This design was run with modified .lib files in place of the original ASAP7 PDK's. Gate delays, capacitances and power were changed (see the excerpt below), so these are not the results of the original ASAP7. The PDK's .lef, .gds and wire RC files are unchanged.

$ cat src/rtl/uart_rx_framer.sv
// uart_rx_framer: turns a UART byte stream into checksummed frames and queues payload bytes
// Ports:
//   clk, rst          clock, asynchronous active-high reset
//   s_tick            baud sample tick, drives the inter-byte timeout
//   rx_done_tick      one-cycle strobe qualifying rx_data
//   rx_data           received byte
//   m_data, m_last    FIFO head byte and its end-of-frame marker
//   m_valid, m_ready  FIFO handshake, pop on m_valid & m_ready
//   frame_ok          one-cycle pulse, checksum good and nothing dropped
//   frame_err         one-cycle pulse, frame aborted, LEN=0 or bad checksum
//   busy              framer is inside a frame
module uart_rx_framer #(
  parameter int DBIT_WIDTH = 8,
  parameter int FIFO_DEPTH = 8,
  parameter int TIMEOUT_TICKS = 640,
  parameter logic [7:0] SOF_BYTE = 8'hA5
) (
  input  logic                  clk,
  input  logic                  rst,
  input  logic                  s_tick,
  input  logic                  rx_done_tick,
  input  logic [DBIT_WIDTH-1:0] rx_data,
  output logic [DBIT_WIDTH-1:0] m_data,
  output logic                  m_last,
  output logic                  m_valid,
  input  logic                  m_ready,
  output logic                  frame_ok,
  output logic                  frame_err,
  output logic                  busy
);
  localparam int AW = $clog2(FIFO_DEPTH);
  localparam int CW = AW + 1;
  localparam int TW = $clog2(TIMEOUT_TICKS + 1);
  localparam logic [TW-1:0] TMAX = TW'(TIMEOUT_TICKS);
  typedef enum logic [1:0] {HUNT, LEN, PAYLOAD, CHK} state_t;
  state_t r_state, w_next;
  logic [DBIT_WIDTH-1:0] r_sum, r_rem;
  logic r_ovf, r_ok, r_err;
  logic [TW-1:0] r_tcnt;
  logic [DBIT_WIDTH-1:0] r_mem [FIFO_DEPTH];
  logic [FIFO_DEPTH-1:0] r_lastv;
  logic [AW-1:0] r_wr, r_rd;
  logic [CW-1:0] r_count;
  logic w_ok, w_err, w_to, w_pop, w_push_req, w_push, w_full;
  assign m_valid = r_count != '0;
  assign w_full = r_count == CW'(FIFO_DEPTH);
  assign w_pop = m_valid & m_ready;
  assign w_push_req = rx_done_tick && r_state == PAYLOAD;
  // a full FIFO can still take a byte when the head leaves in the same cycle
  assign w_push = w_push_req && (!w_full || w_pop);
  assign w_to = r_state != HUNT && r_tcnt >= TMAX;
  assign m_data = m_valid ? r_mem[r_rd] : '0;
  assign m_last = m_valid & r_lastv[r_rd];
  assign frame_ok = r_ok;
  assign frame_err = r_err;
  assign busy = r_state != HUNT;
  always_comb begin
    w_next = r_state;
    w_ok = 1'b0;
    w_err = 1'b0;
    // a byte arriving in the same cycle as the timeout wins
    if (rx_done_tick) begin
      unique case (r_state)
        HUNT: w_next = rx_data == SOF_BYTE ? LEN : HUNT;
        LEN: begin
          w_err = rx_data == '0;
          w_next = w_err ? HUNT : PAYLOAD;
        end
        PAYLOAD: w_next = r_rem == DBIT_WIDTH'(1) ? CHK : PAYLOAD;
        CHK: begin
          w_ok = DBIT_WIDTH'(r_sum + rx_data) == '0 && !r_ovf;
          w_err = !w_ok;
          w_next = HUNT;
        end
      endcase
    end else if (w_to) begin
      w_err = 1'b1;
      w_next = HUNT;
    end
  end
  always_ff @(posedge clk or posedge rst) begin
    if (rst) begin
      r_state <= HUNT;
      r_sum <= '0;
      r_rem <= '0;
      r_ovf <= 1'b0;
      r_ok <= 1'b0;
      r_err <= 1'b0;
      r_tcnt <= '0;
      r_wr <= '0;
      r_rd <= '0;
      r_count <= '0;
    end else begin
      r_state <= w_next;
      r_ok <= w_ok;
      r_err <= w_err;
      if (rx_done_tick && r_state == HUNT && rx_data == SOF_BYTE) r_ovf <= 1'b0;
      else if (w_push_req && !w_push) r_ovf <= 1'b1;
      if (rx_done_tick && r_state == LEN) begin
        r_sum <= rx_data;
        r_rem <= rx_data;
      end else if (w_push_req) begin
        r_sum <= r_sum + rx_data;
        r_rem <= r_rem - 1'b1;
      end
      r_tcnt <= (rx_done_tick || w_next == HUNT) ? '0 : (s_tick && r_tcnt != TMAX) ? r_tcnt + 1'b1 : r_tcnt;
      if (w_push) r_wr <= r_wr + 1'b1;
      if (w_pop) r_rd <= r_rd + 1'b1;
      r_count <= r_count + CW'(w_push) - CW'(w_pop);
    end
  end
  // storage needs no reset: m_valid gates what leaves
  always_ff @(posedge clk) begin
    if (w_push) begin
      r_mem[r_wr] <= rx_data;
      r_lastv[r_wr] <= r_rem == DBIT_WIDTH'(1);
    end
  end
endmodule

$ cat config.mk
export PLATFORM = asap7
export DESIGN_NAME = uart_rx_framer
export DESIGN_NICKNAME = d
export VERILOG_FILES = /design/src/rtl/uart_rx_framer.sv
export SDC_FILE = /design/constraint.sdc
export NUM_CORES = 1
export LEC_CHECK = 0
export ABC_AREA = 1
export BUFFER_PORTS_ARGS = -buffer_cell BUFx2_ASAP7_75t_R
export CAP_MARGIN = 20
export CORE_MARGIN = 1.2
export CORE_UTILIZATION = 56
export CORNER = TC
export DETAILED_ROUTE_END_ITERATION = 7
export PLACE_DENSITY = 0.78
export SLEW_MARGIN = 10
export SYNTH_ARGS = -nofsm -noshare
export SYNTH_HDL_FRONTEND = slang
export SYNTH_SLANG_ARGS = --single-unit
export TC_NLDM_LIB_FILES = /design/modified/asap7sc7p5t_AO_RVT_TT_nldm_211120.lib /design/modified/asap7sc7p5t_INVBUF_RVT_TT_nldm_220122.lib /design/modified/asap7sc7p5t_OA_RVT_TT_nldm_211120.lib /design/modified/asap7sc7p5t_SIMPLE_RVT_TT_nldm_211120.lib /design/modified/asap7sc7p5t_SEQ_RVT_TT_nldm_220123.lib
$ cat constraint.sdc
# times in ps, capacitances in fF
create_clock -name clk -period 178 [get_ports clk]
set_clock_uncertainty 5 [all_clocks]
set_input_delay 17.8 -clock clk [delete_from_list [all_inputs] [get_ports clk]]
set_output_delay 17.8 -clock clk [all_outputs]
set_load 10 [all_outputs]
$ cat asap7_excerpts/config.mk
# Some lines of asap7/config.mk
# A value set with ?= is a default, which the design's own settings replace.
export DONT_USE_CELLS          = *x1p*_ASAP7* *xp*_ASAP7*
export DONT_USE_CELLS          += SDF* ICG*
export IO_PLACER_H             ?= M4
export IO_PLACER_V             ?= M5
export PLACE_DENSITY ?= 0.60
export MIN_ROUTING_LAYER       ?= M2
export MIN_CLK_ROUTING_LAYER   ?= M4
export MAX_ROUTING_LAYER       ?= M7
$ cat asap7_excerpts/tech.lef
# Some lines of asap7/lef/asap7_tech_1x_201209.lef
LAYER M1
  TYPE ROUTING ;
  DIRECTION VERTICAL ;
  PITCH 0.036 ;
  WIDTH 0.018 ;
END M1
LAYER M2
  TYPE ROUTING ;
  DIRECTION HORIZONTAL ;
  WIDTH 0.018 ;
  PITCH 0.045 0.036 ;
END M2
LAYER M3
  TYPE ROUTING ;
  DIRECTION VERTICAL ;
  PITCH 0.036 ;
  WIDTH 0.018 ;
END M3
LAYER M4
  TYPE ROUTING ;
  DIRECTION HORIZONTAL ;
  PITCH 0.048 ;
  WIDTH 0.024 ;
END M4
LAYER M5
  TYPE ROUTING ;
  DIRECTION VERTICAL ;
  PITCH 0.048 ;
  WIDTH 0.024 ;
END M5
LAYER M6
  TYPE ROUTING ;
  DIRECTION HORIZONTAL ;
  PITCH 0.064 ;
  WIDTH 0.032 ;
END M6
LAYER M7
  TYPE ROUTING ;
  DIRECTION VERTICAL ;
  PITCH 0.064 ;
  WIDTH 0.032 ;
  TYPE ROUTING ;
  DIRECTION VERTICAL ;
END M7
# Some lines of asap7/lef/asap7sc7p5t_28_R_1x_220121a.lef
SITE asap7sc7p5t
  CLASS CORE ;
  SIZE 0.054 BY 0.270 ;
END asap7sc7p5t
$ cat asap7_excerpts/setRC.tcl
# Some lines of asap7/setRC.tcl
# Resistance in kohm and capacitance in fF, per um of wire. Final timing uses extracted values instead.
set_layer_rc -layer M2 -resistance 4.62311E-02 -capacitance 1.84542E-01
set_layer_rc -layer M3 -resistance 3.63251E-02 -capacitance 1.53955E-01
set_layer_rc -layer M4 -resistance 2.03083E-02 -capacitance 1.89434E-01
set_layer_rc -layer M5 -resistance 1.93005E-02 -capacitance 1.71593E-01
set_layer_rc -layer M6 -resistance 1.18619E-02 -capacitance 1.76146E-01
set_layer_rc -layer M7 -resistance 1.25311E-02 -capacitance 1.47030E-01
set_wire_rc -signal -resistance 3.23151E-02 -capacitance 1.73323E-01
set_wire_rc -clock -resistance 5.13971E-02 -capacitance 1.44549E-01
$ cat asap7_excerpts/modified/cells.lib
/* modified .lib: these are not the original PDK's values */
/* An excerpt, not the whole library; the values are the modified ones that the flow read. Cells:
   for some kinds of gate, the type with the most instances after synthesis. Some cells of the worst
   setup path after layout are included. Delay tables are given for some arcs of that path, cut to
   the rows and columns near its slews and loads. Of an arc's conditions, only those that set its
   delay on the path are kept. Further tables are examples, with their first few index points only.
   Units and nominal conditions, the same in each file, are given once. Everything else is left out.
   */
/* /design/modified/asap7sc7p5t_AO_RVT_TT_nldm_211120.lib (modified) */
library (asap7sc7p5t_AO_RVT_TT_nldm_211120) {
  delay_model : table_lookup;
  capacitive_load_unit (1,ff);
  leakage_power_unit : "1pW";
  time_unit : "1ps";
  voltage_unit : "1V";
  nom_voltage : 0.7;
  lu_table_template (delay_template_7x7_x1) {
    variable_1 : input_net_transition;
    variable_2 : total_output_net_capacitance;
  }
  power_lut_template (power_template_7x7_x1) {
    variable_1 : input_transition_time;
    variable_2 : total_output_net_capacitance;
  }
  cell (AO21x1_ASAP7_75t_R) {
    area : 0.08748;
    leakage_power () {
      value : 61.8798;
    }
    pin (Y) {
      direction : output;
      function : "(A1 * A2) + (B)";
      max_capacitance : 46.08;
      timing () {
        related_pin : "A1";
        timing_sense : positive_unate;
        timing_type : combinational;
        cell_fall (delay_template_7x7_x1) {
          index_1 ("5, 10, 20");
          index_2 ("0.72, 1.44");
          values ( \
            "15.9595, 18.4201", \
            "17.1465, 19.6103", \
            "19.7861, 22.2403" \
          );
        }
      }
      timing () {
        related_pin : "B";
        timing_sense : positive_unate;
        timing_type : combinational;
        when : "(!A1 * A2)";
        cell_fall (delay_template_7x7_x1) {
          index_1 ("5, 10, 20");
          index_2 ("0.72, 1.44, 2.88");
          values ( \
            "16.8561, 19.3276, 23.5936", \
            "17.8673, 20.339, 24.6025", \
            "19.9401, 22.3954, 26.6658" \
          );
        }
      }
      internal_power () {
        related_pin : "B";
        when : "(!A1 * !A2)";
        rise_power (power_template_7x7_x1) {
          index_1 ("5, 10, 20");
          index_2 ("0.72, 1.44, 2.88");
          values ( \
            "0.0586218, 0.0609731, 0.0628981", \
            "0.056209, 0.0584275, 0.0604232", \
            "0.0538449, 0.0557146, 0.0582332" \
          );
        }
      }
    }
    pin (A1) {
      direction : input;
      capacitance : 0.517103;
      rise_capacitance : 0.517103;
      fall_capacitance : 0.509155;
    }
    pin (A2) {
      direction : input;
      capacitance : 0.530119;
      rise_capacitance : 0.530119;
      fall_capacitance : 0.529737;
    }
    pin (B) {
      direction : input;
      capacitance : 0.530785;
      rise_capacitance : 0.524994;
      fall_capacitance : 0.530785;
    }
  }
}
/* /design/modified/asap7sc7p5t_INVBUF_RVT_TT_nldm_220122.lib (modified) */
library (asap7sc7p5t_INVBUF_RVT_TT_nldm_211120) {
  lu_table_template (delay_template_7x7_x1) {
    variable_1 : input_net_transition;
    variable_2 : total_output_net_capacitance;
  }
  cell (BUFx2_ASAP7_75t_R) {
    area : 0.0729;
    leakage_power () {
      value : 80.4913;
    }
    pin (Y) {
      direction : output;
      function : "A";
      max_capacitance : 92.16;
    }
    pin (A) {
      direction : input;
      capacitance : 0.45948;
      rise_capacitance : 0.45948;
      fall_capacitance : 0.459438;
    }
  }
  cell (BUFx6f_ASAP7_75t_R) {
    area : 0.1458;
    pin (Y) {
      direction : output;
      function : "A";
      max_capacitance : 184.32;
      timing () {
        related_pin : "A";
        timing_sense : positive_unate;
        timing_type : combinational;
        cell_rise (delay_template_7x7_x1) {
          index_1 ("10, 20");
          index_2 ("5.76, 11.52");
          values ( \
            "13.9389, 17.0903", \
            "16.3778, 19.5161" \
          );
        }
      }
    }
    pin (A) {
      direction : input;
      capacitance : 1.03447;
      rise_capacitance : 1.03345;
      fall_capacitance : 1.03447;
    }
  }
  cell (INVx1_ASAP7_75t_R) {
    area : 0.04374;
    leakage_power () {
      value : 34.788;
    }
    pin (Y) {
      direction : output;
      function : "!A";
      max_capacitance : 46.08;
      timing () {
        related_pin : "A";
        timing_sense : negative_unate;
        timing_type : combinational;
        cell_rise (delay_template_7x7_x1) {
          index_1 ("5, 10");
          index_2 ("0.72, 1.44, 2.88");
          values ( \
            "4.07522, 5.80634, 9.18954", \
            "5.13262, 6.85338, 10.2146" \
          );
        }
      }
    }
    pin (A) {
      direction : input;
      capacitance : 0.539337;
      rise_capacitance : 0.539337;
      fall_capacitance : 0.539093;
    }
  }
}
/* /design/modified/asap7sc7p5t_OA_RVT_TT_nldm_211120.lib (modified) */
library (asap7sc7p5t_OA_RVT_TT_nldm_211120) {
  lu_table_template (delay_template_7x7_x1) {
    variable_1 : input_net_transition;
    variable_2 : total_output_net_capacitance;
  }
  power_lut_template (power_template_7x7_x1) {
    variable_1 : input_transition_time;
    variable_2 : total_output_net_capacitance;
  }
  cell (OAI21x1_ASAP7_75t_R) {
    area : 0.11664;
    leakage_power () {
      value : 58.8357;
    }
    pin (Y) {
      direction : output;
      function : "(!A1 * !A2) + (!B)";
      max_capacitance : 46.08;
      timing () {
        related_pin : "A1";
        timing_sense : negative_unate;
        timing_type : combinational;
        cell_rise (delay_template_7x7_x1) {
          index_1 ("5, 10");
          index_2 ("0.72, 1.44, 2.88");
          values ( \
            "7.54207, 9.62242, 13.7512", \
            "8.64948, 10.7507, 14.9055" \
          );
        }
      }
      internal_power () {
        related_pin : "B";
        when : "(!A1 * A2)";
        rise_power (power_template_7x7_x1) {
          index_1 ("5, 10");
          index_2 ("0.72, 1.44, 2.88");
          values ( \
            "0.278813, 0.281808, 0.28662", \
            "0.270692, 0.276115, 0.278087" \
          );
        }
      }
    }
    pin (A1) {
      direction : input;
      capacitance : 0.823176;
      rise_capacitance : 0.823176;
      fall_capacitance : 0.811817;
    }
    pin (A2) {
      direction : input;
      capacitance : 0.704848;
      rise_capacitance : 0.704848;
      fall_capacitance : 0.704792;
    }
    pin (B) {
      direction : input;
      capacitance : 0.925511;
      rise_capacitance : 0.923927;
      fall_capacitance : 0.925511;
    }
  }
}
/* /design/modified/asap7sc7p5t_SIMPLE_RVT_TT_nldm_211120.lib (modified) */
library (asap7sc7p5t_SIMPLE_RVT_TT_nldm_211120) {
  lu_table_template (delay_template_7x7_x1) {
    variable_1 : input_net_transition;
    variable_2 : total_output_net_capacitance;
  }
  cell (AND3x1_ASAP7_75t_R) {
    area : 0.08748;
    leakage_power () {
      value : 42.3192;
    }
    pin (Y) {
      direction : output;
      function : "(A * B * C)";
      max_capacitance : 46.08;
      timing () {
        related_pin : "A";
        timing_sense : positive_unate;
        timing_type : combinational;
        cell_rise (delay_template_7x7_x1) {
          index_1 ("5, 10, 20");
          index_2 ("0.72, 1.44, 2.88");
          values ( \
            "19.0558, 22.3465, 27.9742", \
            "20.1831, 23.515, 29.078", \
            "22.6766, 25.9127, 31.5305" \
          );
        }
      }
    }
    pin (A) {
      direction : input;
      capacitance : 0.513087;
      rise_capacitance : 0.512519;
      fall_capacitance : 0.513087;
    }
    pin (B) {
      direction : input;
      capacitance : 0.481123;
      rise_capacitance : 0.481123;
      fall_capacitance : 0.470758;
    }
    pin (C) {
      direction : input;
      capacitance : 0.480492;
      rise_capacitance : 0.480492;
      fall_capacitance : 0.469171;
    }
  }
  cell (FAx1_ASAP7_75t_R) {
    area : 0.20412;
    leakage_power () {
      value : 95.4851;
    }
    pin (CON) {
      direction : output;
      function : "(!A * !B) + (!A * !CI) + (!B * !CI)";
      max_capacitance : 46.08;
      timing () {
        related_pin : "A";
        timing_sense : negative_unate;
        timing_type : combinational;
        cell_rise (delay_template_7x7_x1) {
          index_1 ("5, 10");
          index_2 ("0.72, 1.44");
          values ( \
            "13.7948, 17.8414", \
            "14.9439, 19.0291" \
          );
        }
      }
    }
    pin (SN) {
      direction : output;
      function : "(A * B * !CI) + (A * !B * CI) + (!A * B * CI) + (!A * !B * !CI)";
      max_capacitance : 46.08;
    }
    pin (A) {
      direction : input;
      capacitance : 1.64426;
      rise_capacitance : 1.64096;
      fall_capacitance : 1.64426;
    }
    pin (B) {
      direction : input;
      capacitance : 1.79704;
      rise_capacitance : 1.79627;
      fall_capacitance : 1.79704;
    }
    pin (CI) {
      direction : input;
      capacitance : 1.34501;
      rise_capacitance : 1.34307;
      fall_capacitance : 1.34501;
    }
  }
  cell (NAND2x1_ASAP7_75t_R) {
    area : 0.08748;
    leakage_power () {
      value : 35.5818;
    }
    pin (Y) {
      direction : output;
      function : "(!A) + (!B)";
      max_capacitance : 46.08;
      timing () {
        related_pin : "A";
        timing_sense : negative_unate;
        timing_type : combinational;
        cell_rise (delay_template_7x7_x1) {
          index_1 ("5, 10, 20");
          index_2 ("0.72, 1.44");
          values ( \
            "7.57528, 9.73915", \
            "8.82752, 11.0624", \
            "11.498, 13.6908" \
          );
        }
      }
    }
    pin (A) {
      direction : input;
      capacitance : 0.851557;
      rise_capacitance : 0.851557;
      fall_capacitance : 0.820415;
    }
    pin (B) {
      direction : input;
      capacitance : 0.851685;
      rise_capacitance : 0.850405;
      fall_capacitance : 0.851685;
    }
  }
  cell (NOR2x1_ASAP7_75t_R) {
    area : 0.08748;
    leakage_power () {
      value : 54.1614;
    }
    pin (Y) {
      direction : output;
      function : "(!A * !B)";
      max_capacitance : 46.08;
      timing () {
        related_pin : "A";
        timing_sense : negative_unate;
        timing_type : combinational;
        cell_rise (delay_template_7x7_x1) {
          index_1 ("5, 10");
          index_2 ("0.72, 1.44, 2.88");
          values ( \
            "6.55228, 8.53302, 12.4351", \
            "7.6138, 9.61018, 13.5326" \
          );
        }
      }
    }
    pin (A) {
      direction : input;
      capacitance : 0.761034;
      rise_capacitance : 0.732445;
      fall_capacitance : 0.761034;
    }
    pin (B) {
      direction : input;
      capacitance : 0.773057;
      rise_capacitance : 0.773057;
      fall_capacitance : 0.77118;
    }
  }
  cell (OR3x1_ASAP7_75t_R) {
    area : 0.08748;
    leakage_power () {
      value : 53.3447;
    }
    pin (Y) {
      direction : output;
      function : "(A) + (B) + (C)";
      max_capacitance : 46.08;
      timing () {
        related_pin : "A";
        timing_sense : positive_unate;
        timing_type : combinational;
        cell_rise (delay_template_7x7_x1) {
          index_1 ("5, 10");
          index_2 ("0.72, 1.44, 2.88");
          values ( \
            "12.6395, 15.5467, 21.0717", \
            "14.2314, 17.1332, 22.6668" \
          );
        }
      }
    }
    pin (A) {
      direction : input;
      capacitance : 0.585594;
      rise_capacitance : 0.585594;
      fall_capacitance : 0.583518;
    }
    pin (B) {
      direction : input;
      capacitance : 0.547531;
      rise_capacitance : 0.536326;
      fall_capacitance : 0.547531;
    }
    pin (C) {
      direction : input;
      capacitance : 0.547815;
      rise_capacitance : 0.535563;
      fall_capacitance : 0.547815;
    }
  }
  cell (TIEHIx1_ASAP7_75t_R) {
    area : 0.04374;
    leakage_power () {
      value : 0.412112;
    }
    pin (H) {
      direction : output;
      function : "1";
    }
  }
  cell (XOR2x2_ASAP7_75t_R) {
    area : 0.16038;
    leakage_power () {
      value : 100.504;
    }
    pin (Y) {
      direction : output;
      function : "(A * !B) + (!A * B)";
      max_capacitance : 92.16;
      timing () {
        related_pin : "A";
        timing_sense : positive_unate;
        timing_type : combinational;
        when : "!B";
        cell_rise (delay_template_7x7_x1) {
          index_1 ("5, 10");
          index_2 ("1.44, 2.88");
          values ( \
            "18.8138, 22.0046", \
            "19.7991, 22.9876" \
          );
        }
      }
    }
    pin (A) {
      direction : input;
      capacitance : 0.884004;
      rise_capacitance : 0.805581;
      fall_capacitance : 0.884004;
    }
    pin (B) {
      direction : input;
      capacitance : 0.93315;
      rise_capacitance : 0.93315;
      fall_capacitance : 0.925764;
    }
  }
}
/* /design/modified/asap7sc7p5t_SEQ_RVT_TT_nldm_220123.lib (modified) */
library (asap7sc7p5t_SEQ_RVT_TT_nldm_220123) {
  lu_table_template (delay_template_7x7) {
    variable_1 : input_net_transition;
    variable_2 : total_output_net_capacitance;
  }
  power_lut_template (passive_power_template_7x1) {
    variable_1 : input_transition_time;
  }
  cell (DFFASRHQNx1_ASAP7_75t_R) {
    area : 0.37908;
    pin (QN) {
      direction : output;
      function : "IQN";
      max_capacitance : 46.08;
      timing () {
        related_pin : "CLK";
        timing_sense : non_unate;
        timing_type : rising_edge;
        cell_fall (delay_template_7x7) {
          index_1 ("10, 20");
          index_2 ("2.88, 5.76");
          values ( \
            "39.9883, 47.7772", \
            "41.9376, 49.7279" \
          );
        }
      }
    }
    pin (CLK) {
      direction : input;
      capacitance : 0.467528;
      rise_capacitance : 0.467528;
      fall_capacitance : 0.465707;
    }
    pin (D) {
      direction : input;
      capacitance : 0.567296;
      rise_capacitance : 0.567296;
      fall_capacitance : 0.564343;
    }
    pin (RESETN) {
      direction : input;
      capacitance : 0.747188;
      rise_capacitance : 0.747188;
      fall_capacitance : 0.744697;
    }
    pin (SETN) {
      direction : input;
      capacitance : 1.09024;
      rise_capacitance : 1.08801;
      fall_capacitance : 1.09024;
    }
    ff (IQN,IQNN) {
      clear : "!SETN";
      clocked_on : "CLK";
      next_state : "!D";
      preset : "!RESETN";
    }
  }
  cell (DFFHQNx1_ASAP7_75t_R) {
    area : 0.2916;
    leakage_power () {
      value : 183.79;
    }
    pin (QN) {
      direction : output;
      function : "IQN";
      max_capacitance : 46.08;
    }
    pin (CLK) {
      direction : input;
      capacitance : 0.479483;
      rise_capacitance : 0.479212;
      fall_capacitance : 0.479483;
      internal_power () {
        when : "(!D * !QN)";
        fall_power (passive_power_template_7x1) {
          index_1 ("5, 10, 20");
          values ( \
            "0.476285, 0.473436, 0.46854" \
          );
        }
      }
    }
    pin (D) {
      direction : input;
      capacitance : 0.56441;
      rise_capacitance : 0.56441;
      fall_capacitance : 0.561263;
    }
    ff (IQN,IQNN) {
      clocked_on : "CLK";
      next_state : "!D";
    }
  }
}
# results with the modified .lib
* Yosys cells after proc, flatten, opt, wreduce, memory -nomap -nowiden *
Memory sizes are Yosys's and may differ from the RTL's.
Index checks and enable logic that the tools add are counted.

cells by class
  add/sub/neg operators = 7
  multipliers = 0
  div/mod/pow operators = 0
  $lt $le $gt $ge = 4
  equal/unequal tests = 7
  shifts and indexed selects = 0
  multiplexer cells = 27
  bitwise gates (word level) = 2
  reductions and logical operators = 25

operators with widths
  operator               number
  $mux 8                 5
  $mux 10                2
  $logic_not 8->1        2
  $mux 1                 12
  $add 10x1->10 const B  1
  $ge 10x10->1 const B   1
  $logic_and 1x1->1      10
  $ne 10x10->1 const B   1
  $add 8x8->8            1
  $bwmux 8               1
  $eq 8x1->1 const B     1
  $eq 8x8->1 const B     1
  $lt 3x4->1 const B     2
  $pmux 2 s4             1
  $reduce_bool 2->1      4
  $sub 8x1->8 const B    1
  $add 3x1->3 const B    2
  $mux 2                 3
  $add 4x1->4            1
  $eq 2x2->1 const B     2
  $eq 4x4->1 const B     1
  $logic_not 1->1        4
  $logic_not 2->1        2
  $reduce_bool 4->1      1
  8 further kinds        10

storage, ports and cells
  bits in registers = 49
  bits in latches = 0
  RAM bits = 64
  memory bits (read-only) = 0
  bits of input ports = 13
  output and inout bits = 13
  memories = 1

memories
  memory  words  width  rd ports  clocked after memory_dff  wr ports  RTL line  RTL
  r_mem   8      8      1         0                         1         40        logic [DBIT_WIDTH-1:0] r_mem [FIFO_DEPTH];

* Longest topological paths before layout *
  depth after elaboration = 8
  mapped depth = 13
  mapped depth without buffers = 13

* Least setup slack after synthesis *
No wires, ideal clock.

  path type = register to register
  from = reg r_state[1]
  to = reg r_lastv[0]
  arrival = 172.6 ps
  path slack = -11.3 ps
  cell stages (with the launch flop) = 11
  buffers on the path = 3
  clock period less this slack = 189.3 ps
  cells stage by stage = DFFASRHQNx1 > INVx2 > AND3x1 > BUFx6f > OAI21x1 > NOR2x1 > AND3x1 > BUFx6f > BUFx6f > NAND2x1 > OAI21x1

between the ends
  cells in the longest elaborated chain, start to end = 3

RTL lines
  element                          RTL line  RTL
  from (decl)                      36        state_t r_state, w_next;
  from (signal assigned)           94        r_state <= w_next;
  $eq 2x2->1                       48        assign w_push_req = rx_done_tick && r_state == PAYLOAD;
  $logic_and 1x1->1                48
  $logic_and 1x1->1                50        assign w_push = w_push_req && (!w_full || w_pop);
  to (signal, indexed assignment)  116       r_lastv[r_wr] <= r_rem == DBIT_WIDTH'(1);
  to (decl)                        41        logic [FIFO_DEPTH-1:0] r_lastv;

No other way between the ends.
A chain may end at the register's enable or synchronous reset.

* Final worst setup path *
  from = reg r_rd[0]
  to = out m_data[5]

between the ends
  cells in the longest elaborated chain, start to end = 2

RTL lines
  element                 RTL line  RTL
  from (decl)             42        logic [AW-1:0] r_wr, r_rd;
  from (signal assigned)  108       if (w_pop) r_rd <= r_rd + 1'b1;
  $mem_v2 8x8             --
  $mux 8                  52        assign m_data = m_valid ? r_mem[r_rd] : '0;
  to (decl)               23        output logic [DBIT_WIDTH-1:0] m_data,

No other way between the ends.

* Use of the excerpt's cells after synthesis *
instances and area
  library cell                   number  area (um^2)
  AO21x1                         117     10.235
  OAI21x1                        89      10.381
  NAND2x1                        83      7.261
  NOR2x1                         83      7.261
  DFFHQNx1                       72      20.995
  INVx1                          71      3.106
  DFFASRHQNx1                    41      15.542
  BUFx2                          24      1.750
  XOR2x2                         17      2.726
  BUFx6f                         15      2.187
  AND3x1                         13      1.137
  OR3x1                          5       0.437
  FAx1                           2       0.408
  TIEHIx1                        1       0.044
  types not in the excerpt (18)  67      8.471
  total                          700     91.941

* Worst setup path after layout, arc by arc *
With extracted wires. A load is pins plus wire; the timer also models wire resistance, so a delay can differ from the table's value at that load.

start of the path
  path type = register to output
  launch clock arrival = 60.4 ps

arc by arc
  library cell  arc        edges         input wire delay (ps)  input slew (ps)  load (fF)  arc delay (ps)
  DFFASRHQNx1   CLK -> QN  rise -> fall  0.0                    10.7             3.31       41.1
  BUFx6f        A -> Y     fall -> fall  0.5                    24.5             3.16       16.8
  BUFx6f        A -> Y     fall -> fall  0.3                    6.5              5.16       12.9
  AO21x1        A2 -> Y    fall -> fall  1.2                    9.3              0.97       17.1
  AO21x1        B -> Y     fall -> fall  0.1                    9.8              1.49       20.4
  AO21x1        A1 -> Y    fall -> fall  0.3                    12.3             1.38       20.0
  AOI21x1       A1 -> Y    fall -> rise  0.1                    11.6             1.96       13.2
  BUFx6f        A -> Y     rise -> rise  0.4                    19.7             10.15      18.1

at the end point
  arrival = 223.9 ps
  data required time = 155.2 ps
  path slack = -68.7 ps

# results with the modified .lib
==> reports/results.tsv <==
stage	metric	value	unit
run_status	status	finished, violations left	
run_status	violated checks	hold timing, setup timing	
timing	count of pins over their slew limit	0	
power	Lkg Pwr	64.98	nW
critical_path	CP max stage delay	41	ps
critical_path	CP arrival	224	ps
placed_design	pre-CTS setup slack	-7.005	ps
critical_path	Slowest-stage cell, CP	DFFASRHQNx1	
cells_and_area	commonest non-fill, non-tap cell in the layout	AO21x1	
clocking	Clock Latency Late Sink	60	ps
detailed_routing	routed vias/inst	7.282	
detailed_routing	WL/cell	2.355	um
detailed_routing	top layer in use	M6	
timing	Slew @ Worst Pin	129.6	ps
clocking	H-tree depth	4	
timing	final-report hold violation count	4	
cells_and_area	share of cells above drive strength 1	31.55	%
clocking	CTS tree	done	
critical_path	family with the most delay on the worst path	compound AO/OA/AOI/OAI gates	
critical_path	Req. time, crit path	155	ps
global_routing	gr usage total	11.11	%
critical_path	R2R setup slack	-29	ps
timing	final period utilization	138.6	%
timing	fin crit period	246.7	ps
timing	final setup fails	90	
timing	Slew HR	59.51	%
die	# rows	46	
cells_and_area	n_diodes	0	
detailed_routing	residual DRC count	0	
die	# IOs	26	
critical_path	Crit Path Category	reg2out	
logic_synthesis	post-synthesis cell count	700	
placed_design	DP HPWL	1.244	mm
critical_path	endpoint type of the worst setup path	output pin	
global_routing	vias in the first global route	6393	
clocking	CTS Buf Count	17	
critical_path	CP bufs+invs	3	
clocking	Root Driver	BUFx4	
critical_path	startpoint types	flop	
cells_and_area	Layout Cells excl Fill	970	
critical_path	RR Startpoint	r_count[1]	
critical_path	Max FO, Critical Path	6	
critical_path	worst path cell trace	BUFx6f, BUFx6f, AO21x1, AO21x1, AO21x1, AOI21x1, BUFx6f	
critical_path	Worst R2R Path Depth	12	
placed_design	Port Buf Inserts	25	
detailed_routing	first drt pass iteration count	4	
cells_and_area	most frequent cells in the layout	AO21x1, OAI21x1, NOR2x1, DFFHQNx1, INVx1	
logic_synthesis	Mapped Area	91.94	um^2
logic_synthesis	Synth Warn #	1	
timing	f_max	4.054	GHz
die	Placeable Area	158.3	um^2
logic_synthesis	Syn Area/Cell	0.1313	um^2
global_routing	first-pass GRT wire length	3.236	mm
die	Die Footprint	231.4	um^2
power	PD cells	34340	nW/um^2
detailed_routing	WL final	2.284	mm
timing	Hold Worst Slack	-5.720	ps
die	die height	15.21	um
detailed_routing	Vias	7064	
global_routing	GRT Residual Overflow	0	
power	total power	0.004100	W
critical_path	reg2reg end	r_mem[7][3]	
flow_run	Max Cap Viol	0	
detailed_routing	DRT iter0 DRCs	157	
die	die width	15.21	um
die	Initial Util	58.09	%
placed_design	gpl congestion	0.5181	
power	Peak supply drop	0.009787	V
detailed_routing	M4 wire len	248	um
cells_and_area	Layout area overhead	29.88	%
logic_synthesis	Seq/Total Area, Yosys	39.74	%
logic_synthesis	Distinct cells, synth	32	
cells_and_area	nets@finish	880	
min_path	class of the worst hold path	in2async	
timing	RSZ-0062 raised after global routing	yes	
placed_design	Placed Cells	864	
global_routing	largest net degree at the start of global routing	42	
detailed_routing	ANT nets after route	0	
clocking	Clock Sinks	113	
logic_synthesis	Seq cells post-synth	113	
clocking	clk slew on worst S/H paths	11	ps
detailed_routing	M2 Wirelength	721	um
detailed_routing	DR WL M3	1.239	mm
timing	fin worst setup slack	-68.67	ps
clocking	Clock Tree Buf Depth	2	
-- routing by layer --
metal	up-vias	global-route usage (%)
M7	-	0
M6	0	0
M5	2	2.460
M4	77	2.892
M3	506	24.59
M2	3890	23.65
M1	2589	-
-- timing repair --
item,4_1_cts,5_1_grt
hold endpoints to repair,114,0
hold buffers,14,0
endpoints found under the setup margin,46,92
pin swaps,34,35
cloned,15,6
setup buffers,25,18
gates resized for setup,91,73
-- state kept, by name, summed over array words and instances (netlist names) --
signal and cells:
r_count 4, r_tcnt 10, r_wr 3, frame_ok 1, r_rem 8, r_ovf 1, r_sum 8, r_rd 3
r_mem 64, r_lastv 8, frame_err 1, r_state 2
-- per-stage QoR --
stage	util [%]	cell area [um^2]	hold slack [ps]	TNS (ps)
after detailed placement	62.59	99.07	23.92	-34.32
after floorplan	-	94.80	22.90	-64.22
after global placement	62.59	99.07	23.71	0
after CTS	71.67	113.4	1.834	-948.5
after global routing	75.44	119.4	0.4999	-2217
final	75.44	119.4	-5.720	-1994
-- cell families (layout without fill, tap and decap cells) --
family	Yosys count	in the layout	share of synthesized area, %
compound gates	242	242	27.24
buf+inv	112	244	7.818
other cells	1	41	0.04757
xor+xnor	21	21	3.663
simple gates	208	214	20.90
flops	113	113	39.74
fa+ha+maj	3	3	0.5867
-- Yosys cell counts --
cell	count	share of area, %
AND2x2	5	0.48
AND3x1	13	1.2
AND4x1	2	0.22
AO21x1	117	11
AO21x2	2	0.22
AO221x1	8	1.3
AOI21x1	20	2.5
AOI22x1	1	0.16
BUFx2	24	1.9
BUFx3	1	0.095
BUFx6f	15	2.4
DFFASRHQNx1	41	17
DFFHQNx1	72	23
FAx1	2	0.44
INVx1	71	3.4
INVx2	1	0.063
MAJx2	1	0.14
NAND2x1	83	7.9
NAND2x2	1	0.16
NAND3x1	4	0.70
NOR2x1	83	7.9
NOR2x2	4	0.63
NOR3x1	5	0.87
OA211x2	2	0.25
OA21x2	2	0.22
OAI21x1	89	11
OAI22x1	1	0.16
OR3x1	5	0.48
OR4x1	3	0.33
TIEHIx1	1	0.048
XNOR2x2	4	0.70
XOR2x2	17	3.0
-- how the worst max path moves through the flow --
stage | from | end | slack, ps | depth (start not counted)
after detailed placement | r_sum[0] | frame_err | -7 | 10
after global routing | r_rd[0] | m_data[2] | -71 | 7
after global placement | rx_data[0] | frame_err | 0.3 | 12
final | r_rd[0] | m_data[5] | -69 | 7
after floorplan | r_state[1] | r_lastv[0] | -10 | 10
after CTS | r_rd[0] | m_data[5] | -55 | 7
-- worst reg2reg max path, stage by stage (launching register included) --
cell	delay [ps]
DFFASRHQNx1	36
AND2x4	20
NAND2x2	11
BUFx6f	13
OAI21x1	10
BUFx6f	15
NOR2x2	10
NAND2x2	10
BUFx3	15
BUFx6f	12
NOR2x2	13
NOR2x1	11
AO21x1	18
-- power by group --
group,internal [W],switching (W)
Clock,0.000411,0.000335
Sequential,0.00105,0.000250
Combinational,0.000838,0.00122
Total,0.00230,0.00180
-- layout make-up --
cell class                      count  area, um^2
Clock buffer                       26       5.526
Clock inverter                      6      0.4666
Tie cell                           41       1.793
Sequential cell                   113       36.54
Inverter                           72       3.266
Multi-Input combinational cell    480       52.84
Fill cell                         618       38.87
Timing Repair Buffer              140       16.30
Tap cell                           92       2.683
Power figures use the tool's default switching activity.
